Note: the PDK is modified. The flow below ran on IHP SG13G2 with a modified .lib file, in which the cells' delays, pin capacitances and power were randomly rescaled. The results are therefore not those of the original IHP SG13G2. The other PDK files (.lef, .gds, wire RC) are unchanged.

$ cat src/rtl/id_rr_stage_reg.sv
// Decode -> register-read pipeline register with flush/backpressure/load-use bubble handling,
// immediate formatting on advance, and a saturating count of load-use bubbles.
module id_rr_stage_reg #(
  parameter int DATA_W = 16,
  parameter int CNT_W  = 16
) (
  input  logic              clk,
  input  logic              rst,
  input  logic              should_stall,
  input  logic              stall_ext,
  input  logic              flush,
  input  logic              valid_decode,
  input  logic [3:0]        op_decode,
  input  logic [2:0]        src1_decode,
  input  logic [2:0]        src2_decode,
  input  logic [2:0]        dest_decode,
  input  logic [8:0]        imm_decode,
  input  logic [1:0]        imm_sel,
  input  logic [DATA_W-1:0] pc_decode,
  output logic              valid_regread,
  output logic [3:0]        op_regread,
  output logic [2:0]        src1_regread,
  output logic [2:0]        src2_regread,
  output logic [2:0]        dest_regread,
  output logic [DATA_W-1:0] imm_regread,
  output logic [DATA_W-1:0] pc_regread,
  output logic              if_id_hold,
  output logic [CNT_W-1:0]  stall_count
);

  typedef enum logic [2:0] {
    ACT_RESET,
    ACT_FLUSH,
    ACT_HOLD,
    ACT_BUBBLE,
    ACT_ADVANCE
  } action_t;

  action_t           action;
  logic [DATA_W-1:0] imm_ext;

  always_comb begin
    action = ACT_ADVANCE;
    if (rst)               action = ACT_RESET;
    else if (flush)        action = ACT_FLUSH;
    else if (stall_ext)    action = ACT_HOLD;
    else if (should_stall) action = ACT_BUBBLE;
  end

  always_comb begin
    imm_ext = '0;
    case (imm_sel)
      2'b00:   imm_ext = {{(DATA_W-6){imm_decode[5]}}, imm_decode[5:0]};
      2'b01:   imm_ext = {{(DATA_W-9){imm_decode[8]}}, imm_decode};
      2'b10:   imm_ext = DATA_W'(imm_decode) << 7;  // LHI: field lands in the upper bits
      default: imm_ext = DATA_W'(imm_decode);
    endcase
  end

  assign if_id_hold = (should_stall | stall_ext) & ~flush & ~rst;

  always_ff @(posedge clk) begin
    case (action)
      ACT_RESET, ACT_FLUSH, ACT_BUBBLE: begin
        valid_regread <= 1'b0;
        op_regread    <= 4'b0000;
        src1_regread  <= 3'b000;
        src2_regread  <= 3'b000;
        dest_regread  <= 3'b000;
        imm_regread   <= '0;
        pc_regread    <= '0;
      end
      ACT_ADVANCE: begin
        valid_regread <= valid_decode;
        op_regread    <= op_decode;
        src1_regread  <= src1_decode;
        src2_regread  <= src2_decode;
        dest_regread  <= dest_decode;
        imm_regread   <= imm_ext;
        pc_regread    <= pc_decode;
      end
      default: ;
    endcase
  end

  // Only hazard-inserted bubbles are counted; flush and backpressure are not stalls of ours.
  always_ff @(posedge clk) begin
    if (action == ACT_RESET)
      stall_count <= '0;
    else if (action == ACT_BUBBLE && !(&stall_count))
      stall_count <= stall_count + CNT_W'(1);
  end

endmodule

$ cat config.mk
export PLATFORM = ihp-sg13g2
export DESIGN_NAME = id_rr_stage_reg
export DESIGN_NICKNAME = d
export VERILOG_FILES = /design/src/rtl/id_rr_stage_reg.sv
export SDC_FILE = /design/constraint.sdc
export NUM_CORES = 1
export LEC_CHECK = 0
export BUFFER_PORTS_ARGS = -buffer_cell sg13g2_buf_2
export CORE_AREA = 20 20 122 125
export DETAILED_ROUTE_END_ITERATION = 10
export DIE_AREA = 0 0 142 145
export LIB_FILES = /design/modified/sg13g2_stdcell_typ_1p20V_25C.lib
export PLACE_DENSITY = 0.76
export SETUP_SLACK_MARGIN = 0.15
export SYNTH_ARGS = -nofsm -noshare
export SYNTH_HDL_FRONTEND = slang
export SYNTH_SLANG_ARGS = --single-unit
export TNS_END_PERCENT = 10
$ cat constraint.sdc
create_clock -name clk -period 1.6 [get_ports clk]
set_clock_uncertainty 0.1 [all_clocks]
set_input_delay 0.32 -clock clk [delete_from_list [all_inputs] [get_ports clk]]
set_output_delay 0.32 -clock clk [all_outputs]
set_load 0.005 [all_outputs]
$ cat ihp-sg13g2_excerpts/config.mk
# Excerpt of ihp-sg13g2/config.mk
# The design's config.mk overrides what is set with ?=.
export DONT_USE_CELLS += \
sg13g2_lgcp_1 \
sg13g2_sighold \
sg13g2_slgcp_1 \
sg13g2_dfrbp_2
export IO_PLACER_V ?= Metal2
export IO_PLACER_H ?= Metal3
export CORE_MARGIN ?= 17.5
export PLACE_DENSITY ?= 0.65
export MIN_ROUTING_LAYER    ?= Metal2
export MAX_ROUTING_LAYER    ?= Metal5
$ cat ihp-sg13g2_excerpts/tech.lef
# Excerpt of ihp-sg13g2/lef/sg13g2_tech.lef
LAYER Metal1
  TYPE ROUTING ;
  DIRECTION HORIZONTAL ;
  PITCH 0.42 ;
  WIDTH 0.16 ;
END Metal1
LAYER Metal2
  TYPE ROUTING ;
  DIRECTION VERTICAL ;
  PITCH 0.48 ;
  WIDTH 0.20 ;
END Metal2
LAYER Metal3
  TYPE ROUTING ;
  DIRECTION HORIZONTAL ;
  PITCH 0.42 ;
  WIDTH 0.20 ;
END Metal3
LAYER Metal4
  TYPE ROUTING ;
  DIRECTION VERTICAL ;
  PITCH 0.48 ;
  WIDTH 0.20 ;
END Metal4
LAYER Metal5
  TYPE ROUTING ;
  DIRECTION HORIZONTAL ;
  PITCH 0.42 ;
  WIDTH 0.20 ;
END Metal5
# Excerpt of ihp-sg13g2/lef/sg13g2_stdcell.lef
SITE CoreSite
  CLASS CORE ;
  SIZE 0.48 BY 3.78 ;
END CoreSite
$ cat ihp-sg13g2_excerpts/setRC.tcl
# Excerpt of ihp-sg13g2/setRC.tcl
# kohm/um and pF/um, for estimates until the routed wires are extracted.
set_layer_rc -layer Metal2 -resistance 2.53519E-03 -capacitance 1.69121E-04
set_layer_rc -layer Metal3 -resistance 1.54329E-03 -capacitance 1.82832E-04
set_layer_rc -layer Metal4 -resistance 6.31424E-04 -capacitance 1.66454E-04
set_layer_rc -layer Metal5 -resistance 6.84051E-04 -capacitance 8.57431E-05
set_wire_rc -signal -resistance 2.07259E-03 -capacitance 1.73072E-04
set_wire_rc -clock -resistance 2.48603E-03 -capacitance 1.44812E-04
$ cat ihp-sg13g2_excerpts/modified/cells.lib
/* modified .lib: these are not the original PDK's values */
/* Excerpt of the modified library that the flow read. It holds, for a selection of cell families,
   the type with the most instances after synthesis. Some cells of the worst setup path after layout
   are included. Some of that path's arcs have their delay table, with only the index points near
   the path's slews and loads. Where several tables fit an arc's edges, the slowest sets its delay;
   tables that set no delay on this path are left out. Further tables are examples, with their first
   few index points only. Everything else is left out. */
/* /design/modified/sg13g2_stdcell_typ_1p20V_25C.lib (modified) */
library (sg13g2_stdcell_typ_1p20V_25C) {
  delay_model : table_lookup;
  capacitive_load_unit (1,pf);
  leakage_power_unit : "1pW";
  time_unit : "1ns";
  voltage_unit : "1V";
  nom_voltage : 1.2;
  power_lut_template (POWER_7x7ds1) {
    variable_1 : input_transition_time;
    variable_2 : total_output_net_capacitance;
  }
  lu_table_template (TIMING_DELAY_7x7ds1) {
    variable_1 : input_net_transition;
    variable_2 : total_output_net_capacitance;
  }
  power_lut_template (passive_POWER_7x1ds1) {
    variable_1 : input_transition_time;
  }
  cell (sg13g2_a22oi_1) {
    area : 10.8486;
    cell_leakage_power : 154.14;
    pin (Y) {
      direction : "output";
      function : "!((A1*A2)+(B1*B2))";
      max_capacitance : 0.3;
      timing () {
        related_pin : "A1";
        timing_sense : negative_unate;
        timing_type : combinational;
        cell_rise (TIMING_DELAY_7x7ds1) {
          index_1 ("0.0186, 0.0966");
          index_2 ("0.001, 0.0234, 0.039");
          values ( \
            "0.0492085, 0.16885, 0.250924", \
            "0.0746455, 0.199159, 0.281572" \
          );
        }
      }
      internal_power () {
        related_pin : "B2";
        rise_power (POWER_7x7ds1) {
          index_1 ("0.0186, 0.0966, 0.174");
          index_2 ("0.001, 0.0234, 0.039");
          values ( \
            "0.00267612, 0.00292882, 0.00291662", \
            "0.00240226, 0.00269498, 0.00275746", \
            "0.00245646, 0.00267491, 0.00266608" \
          );
        }
      }
    }
    pin (A1) {
      direction : "input";
      capacitance : 0.00220356;
    }
    pin (A2) {
      direction : "input";
      capacitance : 0.00219794;
    }
    pin (B1) {
      direction : "input";
      capacitance : 0.00215689;
    }
    pin (B2) {
      direction : "input";
      capacitance : 0.00214093;
    }
  }
  cell (sg13g2_and4_1) {
    area : 14.5152;
    cell_leakage_power : 218.749;
    pin (X) {
      direction : "output";
      function : "(A*B*C*D)";
      max_capacitance : 0.3;
      timing () {
        related_pin : "A";
        timing_sense : positive_unate;
        timing_type : combinational;
        cell_rise (TIMING_DELAY_7x7ds1) {
          index_1 ("0.0186, 0.0966");
          index_2 ("0.001, 0.0234, 0.039");
          values ( \
            "0.126299, 0.218282, 0.268862", \
            "0.159685, 0.252428, 0.302919" \
          );
        }
      }
    }
    pin (A) {
      direction : "input";
      capacitance : 0.00172993;
    }
    pin (B) {
      direction : "input";
      capacitance : 0.00182193;
    }
    pin (C) {
      direction : "input";
      capacitance : 0.00181857;
    }
    pin (D) {
      direction : "input";
      capacitance : 0.00182438;
    }
  }
  cell (sg13g2_buf_2) {
    area : 9.072;
    cell_leakage_power : 355.828;
    pin (X) {
      direction : "output";
      function : "A";
      max_capacitance : 0.6;
      timing () {
        related_pin : "A";
        timing_sense : positive_unate;
        timing_type : combinational;
        cell_rise (TIMING_DELAY_7x7ds1) {
          index_1 ("0.0186, 0.0966, 0.174");
          index_2 ("0.001, 0.0468, 0.078");
          values ( \
            "0.0695247, 0.15649, 0.210759", \
            "0.11595, 0.204257, 0.258466", \
            "0.145989, 0.236132, 0.290424" \
          );
        }
        cell_fall (TIMING_DELAY_7x7ds1) {
          index_1 ("0.0186, 0.0966, 0.174");
          index_2 ("0.001, 0.0468");
          values ( \
            "0.0756991, 0.151984", \
            "0.120688, 0.198585", \
            "0.150266, 0.230525" \
          );
        }
      }
    }
    pin (A) {
      direction : "input";
      capacitance : 0.00206922;
    }
  }
  cell (sg13g2_dfrbpq_1) {
    area : 48.9888;
    cell_leakage_power : 918.929;
    pin (Q) {
      direction : "output";
      function : "IQ";
      max_capacitance : 0.3;
      timing () {
        related_pin : "CLK";
        timing_sense : non_unate;
        timing_type : rising_edge;
        cell_rise (TIMING_DELAY_7x7ds1) {
          index_1 ("0.0186, 0.0966");
          index_2 ("0.001, 0.0234, 0.039");
          values ( \
            "0.137555, 0.194969, 0.233087", \
            "0.170617, 0.228538, 0.266758" \
          );
        }
      }
    }
    pin (CLK) {
      direction : "input";
      capacitance : 0.00288047;
      internal_power () {
        rise_power (passive_POWER_7x1ds1) {
          index_1 ("0.0186, 0.0966, 0.174");
          values ( \
            "0.00927931, 0.00895482, 0.008977" \
          );
        }
      }
    }
    pin (D) {
      direction : "input";
      capacitance : 0.0014764;
    }
    pin (RESET_B) {
      direction : "input";
      capacitance : 0.00529013;
    }
    ff (IQ,IQN) {
      clear : "RESET_B'";
      clocked_on : "CLK";
      next_state : "D";
    }
  }
  cell (sg13g2_inv_1) {
    area : 5.4432;
    cell_leakage_power : 132.307;
    pin (Y) {
      direction : "output";
      function : "!(A)";
      max_capacitance : 0.3;
      timing () {
        related_pin : "A";
        timing_sense : negative_unate;
        timing_type : combinational;
        cell_rise (TIMING_DELAY_7x7ds1) {
          index_1 ("0.0966, 0.174");
          index_2 ("0.001, 0.0234");
          values ( \
            "0.0561651, 0.179604", \
            "0.0697376, 0.227052" \
          );
        }
      }
      internal_power () {
        related_pin : "A";
        rise_power (POWER_7x7ds1) {
          index_1 ("0.0186, 0.0966");
          index_2 ("0.001, 0.0234");
          values ( \
            "0.00163984, 0.00210873", \
            "0.00163935, 0.00184772" \
          );
        }
      }
    }
    pin (A) {
      direction : "input";
      capacitance : 0.00266673;
    }
  }
  cell (sg13g2_mux2_1) {
    area : 18.144;
    cell_leakage_power : 539.482;
    pin (X) {
      direction : "output";
      function : "(!S*A0)+(S*A1)";
      max_capacitance : 0.3;
      timing () {
        related_pin : "A0";
        timing_sense : positive_unate;
        timing_type : combinational;
        cell_rise (TIMING_DELAY_7x7ds1) {
          index_1 ("0.0186, 0.0966");
          index_2 ("0.001, 0.0234");
          values ( \
            "0.0987584, 0.187037", \
            "0.143152, 0.231846" \
          );
        }
      }
    }
    pin (A0) {
      direction : "input";
      capacitance : 0.00214102;
    }
    pin (A1) {
      direction : "input";
      capacitance : 0.00222115;
    }
    pin (S) {
      direction : "input";
      capacitance : 0.00388874;
    }
  }
  cell (sg13g2_nand2_1) {
    area : 7.2576;
    cell_leakage_power : 134.868;
    pin (Y) {
      direction : "output";
      function : "!(A*B)";
      max_capacitance : 0.3;
      timing () {
        related_pin : "A";
        timing_sense : negative_unate;
        timing_type : combinational;
        cell_rise (TIMING_DELAY_7x7ds1) {
          index_1 ("0.0186, 0.0966");
          index_2 ("0.001, 0.0234, 0.039");
          values ( \
            "0.0304421, 0.116393, 0.174329", \
            "0.0585655, 0.173547, 0.23355" \
          );
        }
      }
    }
    pin (A) {
      direction : "input";
      capacitance : 0.0023376;
    }
    pin (B) {
      direction : "input";
      capacitance : 0.00241228;
    }
  }
  cell (sg13g2_nor2_2) {
    area : 10.8864;
    pin (Y) {
      direction : "output";
      function : "!(A+B)";
      max_capacitance : 0.3;
      timing () {
        related_pin : "B";
        timing_sense : negative_unate;
        timing_type : combinational;
        cell_rise (TIMING_DELAY_7x7ds1) {
          index_1 ("0.0186, 0.0966, 0.174");
          index_2 ("0.001, 0.0234, 0.039");
          values ( \
            "0.0416216, 0.133085, 0.194267", \
            "0.0691238, 0.178544, 0.2411", \
            "0.0832756, 0.216561, 0.284649" \
          );
        }
      }
    }
    pin (A) {
      direction : "input";
      capacitance : 0.00435249;
    }
    pin (B) {
      direction : "input";
      capacitance : 0.00420324;
    }
  }
  cell (sg13g2_nor3_1) {
    area : 9.072;
    cell_leakage_power : 145.479;
    pin (Y) {
      direction : "output";
      function : "!(A+B+C)";
      max_capacitance : 0.3;
    }
    pin (A) {
      direction : "input";
      capacitance : 0.00225823;
    }
    pin (B) {
      direction : "input";
      capacitance : 0.00226669;
    }
    pin (C) {
      direction : "input";
      capacitance : 0.00217407;
    }
  }
  cell (sg13g2_o21ai_1) {
    area : 9.072;
    cell_leakage_power : 141.837;
    pin (Y) {
      direction : "output";
      function : "!((A1+A2)*B1)";
      max_capacitance : 0.3;
      timing () {
        related_pin : "B1";
        timing_sense : negative_unate;
        timing_type : combinational;
        when : "(!A1 * A2)";
        cell_fall (TIMING_DELAY_7x7ds1) {
          index_1 ("0.174, 0.3294");
          index_2 ("0.001, 0.0234");
          values ( \
            "0.104135, 0.331759", \
            "0.127719, 0.418679" \
          );
        }
      }
    }
    pin (A1) {
      direction : "input";
      capacitance : 0.00276467;
    }
    pin (A2) {
      direction : "input";
      capacitance : 0.00273929;
    }
    pin (B1) {
      direction : "input";
      capacitance : 0.0026319;
    }
  }
  cell (sg13g2_tiehi) {
    area : 7.2576;
    cell_leakage_power : 113.81;
    pin (L_HI) {
      direction : "output";
      function : "1";
    }
  }
}
The following results are with the modified .lib, not the original.
-- Word-level counts from Yosys, hierarchy flattened
Cells that the tools add are included.
Widths: inputs -> output; s select.
- flip-flop bits (word level): 62
- output and inout bits: 63
- word-level logic and storage cells: 38
- $add $sub $neg: 1
- equal/unequal tests: 5
- muxes and demuxes: 12
- bitwise operators: 5
- reductions and logical operators: 7
- operators with widths (cell ; number):
    $pmux 16 s2 ; 2
    $pmux 16 s3 ; 1
    $pmux 3 s2 ; 3
    $add 16x1->16 const B ; 1
    $reduce_and 16->1 ; 1
    $mux 3 ; 4
    $pmux 4 s2 ; 1
    $eq 3x1->1 const B ; 1
    $eq 3x2->1 const B ; 1
    $eq 3x3->1 const B ; 1
    $logic_not 3->1 ; 1
    $reduce_or 3->1 ; 1
    $and 1x1->1 ; 2
    $eq 2x1->1 const B ; 1
    $eq 2x2->1 const B ; 1
    $logic_not 2->1 ; 1
    $not 1->1 ; 2
    $pmux 1 s2 ; 1
    $reduce_bool 2->1 ; 1
    $logic_and 1x1->1 ; 1
    $logic_not 1->1 ; 1
    $or 1x1->1 ; 1

-- Longest topological paths before layout
- depth in word-level cells: 7
- mapped depth: 7

-- Worst setup path before layout
OpenSTA, ideal clock, no wires.
- kind: input to register
- from: input port rst
- to: register stall_count[9]
- setup time: 0.106 ns
- data arrival time: 1.110 ns
- required time: 1.394 ns
- slack: 0.284 ns
- stages on the path: 6
- buffers on the path: 2
- cells stage by stage: buf_16 -> nor2_2 -> and4_1 -> buf_8 -> nand3_1 -> mux2_1
- longest elaborated chain between the ends: 3
- RTL lines (element ; RTL line ; source):
    start: declaration ; 8 ; input logic rst,
    $mux 3 * ; 44 ; if (rst) action = ACT_RESET;
    $eq 3x2->1 ; 90 ; else if (action == ACT_BUBBLE && !(&stall_count))
    $logic_and 1x1->1 ; 90 ;
    end signal: assignment ; 91 ; stall_count <= stall_count + CNT_W'(1);
    end: declaration ; 28 ; output logic [CNT_W-1:0] stall_count
Mark *: on every way between the ends. The rest lies on a longest branch, timed or not.
A chain may end at the register's enable or synchronous reset.

-- Final worst setup path
- from: input port rst
- to: output port if_id_hold
- longest elaborated chain between the ends: 2
- RTL lines (element ; RTL line ; source):
    $not 1->1 ; 60 ; assign if_id_hold = (should_stall | stall_ext) & ~flush & ~rst;
    $and 1x1->1 ; 60 ;
    end: declaration ; 27 ; output logic if_id_hold,
No other way between the ends.

-- Cells and area after synthesis, for the excerpt's cell types
- cells by type (library cell ; number ; area of all instances (µm²)):
    dfrbpq_1 ; 62 ; 3037.3
    inv_1 ; 51 ; 277.6
    a22oi_1 ; 38 ; 412.2
    o21ai_1 ; 12 ; 108.9
    nand2_1 ; 10 ; 72.6
    and4_1 ; 8 ; 116.1
    buf_2 ; 8 ; 72.6
    nor3_1 ; 6 ; 54.4
    mux2_1 ; 4 ; 72.6
    nor2_2 ; 1 ; 10.9
    tiehi ; 1 ; 7.3
    types not in the excerpt (16) ; 71 ; 776.6
    all cells ; 272 ; 5019.0

-- Slew, load and delay along the final worst setup path
Loads are pin plus wire capacitance. Wire resistance can move a delay away from a plain table lookup.
- kind: input to output
- arrival at the input port: 0.3200 ns
- arcs (library cell ; timing arc ; edge in and out ; wire delay to the input (ns) ; input transition (ns) ; fanout ; load (pF) ; arc delay (ns)):
    buf_2 ; A -> X ; fall -> fall ; 0.0000 ; 0.0001 ; 7 ; 0.0292 ; 0.1113
    nor2_2 ; B -> Y ; fall -> rise ; 0.0007 ; 0.0696 ; 8 ; 0.0275 ; 0.1790
    o21ai_1 ; B1 -> Y ; rise -> fall ; 0.0002 ; 0.1748 ; 1 ; 0.0052 ; 0.1472
    inv_1 ; A -> Y ; fall -> rise ; 0.0001 ; 0.1112 ; 1 ; 0.0062 ; 0.0892
    buf_2 ; A -> X ; rise -> rise ; 0.0001 ; 0.0690 ; 1 ; 0.0082 ; 0.1132
- data arrival time: 0.9611 ns
- required time: 1.1800 ns
- slack: 0.2189 ns

The following results are with the modified .lib, not the original.
==> impl_metrics.toml <==
[detailed_routing]
drt.antenna.violating_nets = 0
vias_per_cell = 5.252
drt_drc_violations_left = 0
routed-wl-metal3_mm = 4.552
drt-total-wl_mm = 11.34
dr_total_vias = 2479
route.detailed.wl_per_inst_um = 24.03
route.layer.metal2.wl_mm = 6.402
first_pass_iters = 4
metal4WireLength_um = 387
drt-initial-drc-count = 160

[timing]
fin_max_slew_vios = 0
finalCriticalPeriod_ps = 1381
drv_fanout = 1
hold_viol = 0
min_period_over_period = 0.8632
final_critical_path_setup_slack_ps = 218.9
final-setup-viol-count = 0
fmax_mhz = 724.1
fin_hold_ws_ps = 21.84
worst_pin_slew_ps = 379.1
setup_repair_after_global_routing_missed_its_margin = "yes"
slew_headroom = 0.8488

[cells_and_area]
postLayoutCellArea_sq_mm = 0.006965
num_antenna_cells = 0
layout-area-overhead-vs-synth_pct = 38.74
final_cell_count_no_fill = 472
layout.filler_cells = 520
nets = 518
drive_gt1_frac = 0.2881

[pwr]
cellLeakagePower_nw = 485.0
fin_total_pwr_mw = 3.004
power_density_mw_per_mm2 = 431.3
vdd.ir_drop.worst_mv = 6.245

[synth]
yosysWarningCount = 1
synth_top_cells_by_area = "dfrbpq_1 (61%), a22oi_1 (8.2%), inv_1 (5.5%)"
yosys_most_used_dff = "dfrbpq_1"
synthesized_netlist_cell_count = 272
yosysSeqAreaShare = 0.6052
synth_area_leader_cell = "dfrbpq_1"
synth.top_cells.by_count = "dfrbpq_1 (62), inv_1 (51), a22oi_1 (38), a21oi_1 (20), o21ai_1 (12)"
synth_top_cell_area_share = 0.6052
post_synth_num_cell_types = 27
synth.avg_cell_area_sq_um = 18.46
syn_area_sq_mm = 0.005020
postSynthRegisterBits = 62
synthMostInstantiatedCell = "dfrbpq_1"

[hold_path]
hold_critical_path_depth = 3
endpoint_of_the_worst_hold_timing_path = "pc_regread[9]"
hp-start = "pc_decode[9]"
worst_min_path_class = "input pin to register"

[clock_tree]
clk_pin_slew_ps = 40
clock_sinks = 62
root_buffer = "buf_4"
max-clock-path-buffers = 2
cts_setup_buffers = 0
cts_tree = "built"
number_of_buffers_inserted_during_clock_tree_synthesis = 17
clkLatencyLatePin_ps = 390
htreeDepth = 4

[die]
start_util = 0.4834
number_of_rows_created_at_floorplan = 27
dieWidth_um = 142
io_pins = 109
die_h_um = 145
die_area_sq_mm = 0.02059
number_of_well_tap_cells_placed = 0
core_area_sq_mm = 0.01039

[placement]
io_buffer_count = 108
pre_cts_ws_ps = -18.47
dpl.cell_count = 443
dp.final_hpwl_mm = 9.219
placement.cell_area_sq_mm = 0.006379
gp_routability_congestion = 0.5401

[global_route]
grt_antenna_before_repair = 0
grt_first_pass_wirelength_mm = 16.86
grt_util_all_layers = 0.07622
grt_overflow = 0
number_of_global_route_vias_before_repair = 2463
grt_start_max_net_pins = 17

[critical_path]
crit_path_end_kind = "output pin"
data_required_time_at_the_worst_endpoint_ps = 1180
worst_setup_path_startpoint = "rst"
critPathMaxStageDelay_ps = 180
timing.reg2reg.setup_slack_ps = 260
worstPathBufferInverterCount = 3
crit_path_max_fanout = 8
rr_endpoint = "stall_count[10]"
startpoint_type = "input pin"
critical-path-slowest-cell = "nor2_2"
criticalPathCategory = "input pin to output pin"
rr_worst_depth = 4
crit_chain = "buf_2, nor2_2, o21ai_1, inv_1, buf_2"
cp_top_family = "buffers and inverters"
cell_seen_most_often_among_critical_path_stages = "buf_2"
critical_register_to_register_path_startpoint = "stall_count[7]"
crit_path_arrival_time_ps = 960

[run]
max-cap-violations = 0

[status]
failing_checks = "max-fanout violations"
outcome = "complete, but fails checks"
## cells in the final DEF (no fill, tap or decap), types with 5 or more instances in the layout
master	synthesis	routed
dfrbpq_1	62	62
dlygate4sd3_1	0	10
inv_1	51	51
nand2_1	10	10
nand4_1	5	5
buf_2	8	113
nor3_1	6	6
nand3_1	6	6
and4_1	8	8
a21oi_1	20	20
tiehi	1	62
buf_1	4	12
buf_8	2	16
and2_1	7	7
o21ai_1	12	12
a21o_1	5	5
a22oi_1	38	38
## cells by family (layout without fill, tap and decap cells)
family / count (synthesis) / count (layout) / synth area share
mux: 4 / 4 / 0.01446
other cells: 1 / 62 / 0.001446
flops: 62 / 62 / 0.6052
compound gates: 79 / 79 / 0.1642
buf+inv: 66 / 205 / 0.09399
simple gates: 60 / 60 / 0.1207
## sequential cells by signal (all words and copies together) (netlist names)
signal / flops
dest_regread: 3
imm_regread: 16
op_regread: 4
pc_regread: 16
src1_regread: 3
src2_regread: 3
stall_count: 16
valid_regread: 1
## area by class of cell
cell class	count	area (sq um)	area share
Sequential cell	62	3037	0.4361
Multi-Input combinational cell	143	1504	0.2159
Timing Repair Buffer	135	1276	0.1831
Tie cell	62	450.0	0.06460
Clock buffer	19	420.9	0.06043
Inverter	51	277.6	0.03985
## per-layer routing
layer   share of wire  track usage  vias up
Metal1              -            -     1327
Metal2           0.56       0.2070     1081
Metal3           0.40       0.1058       71
Metal4          0.034     0.003547        0
Metal5              0            0        -
## report_power, final
group	switching, mW	internal, mW
clock network	0.404	0.679
registers	0.00658	1.78
logic	0.0711	0.0632
total	0.482	2.52
## tightest hold or removal path: cells and delay by family
family | cells | cell delay, ps
buf+inv | 2 | 110
compound gates | 1 | 50
## worst max-delay path by stage
| stage | end | slack (ps) | cells after the start |
|---|---|---|---|
| CTS | if_id_hold | 220 | 5 |
| global placement | pc_regread[6] | 20 | 7 |
| global route | if_id_hold | 130 | 5 |
| detailed placement | pc_regread[6] | -20 | 7 |
| finish | if_id_hold | 220 | 5 |
| floorplan | stall_count[9] | 280 | 6 |
## through the flow
| stage | util | setup TNS [ps] |
|---|---|---|
| after floorplan | - | 0 |
| after CTS | 0.6548 | 0 |
| after global routing | 0.6707 | 0 |
| after detailed placement | 0.6143 | -92.06 |
| after global placement | 0.6143 | 0 |
| final | 0.6707 | 0 |
## repair_timing
item                                   CTS  global route
endpoints found under the hold margin    0            10
gates resized for setup                  0             1
hold buffers                             0            10
setup endpoints to repair                0             2
(Power assumes the default switching activity.)
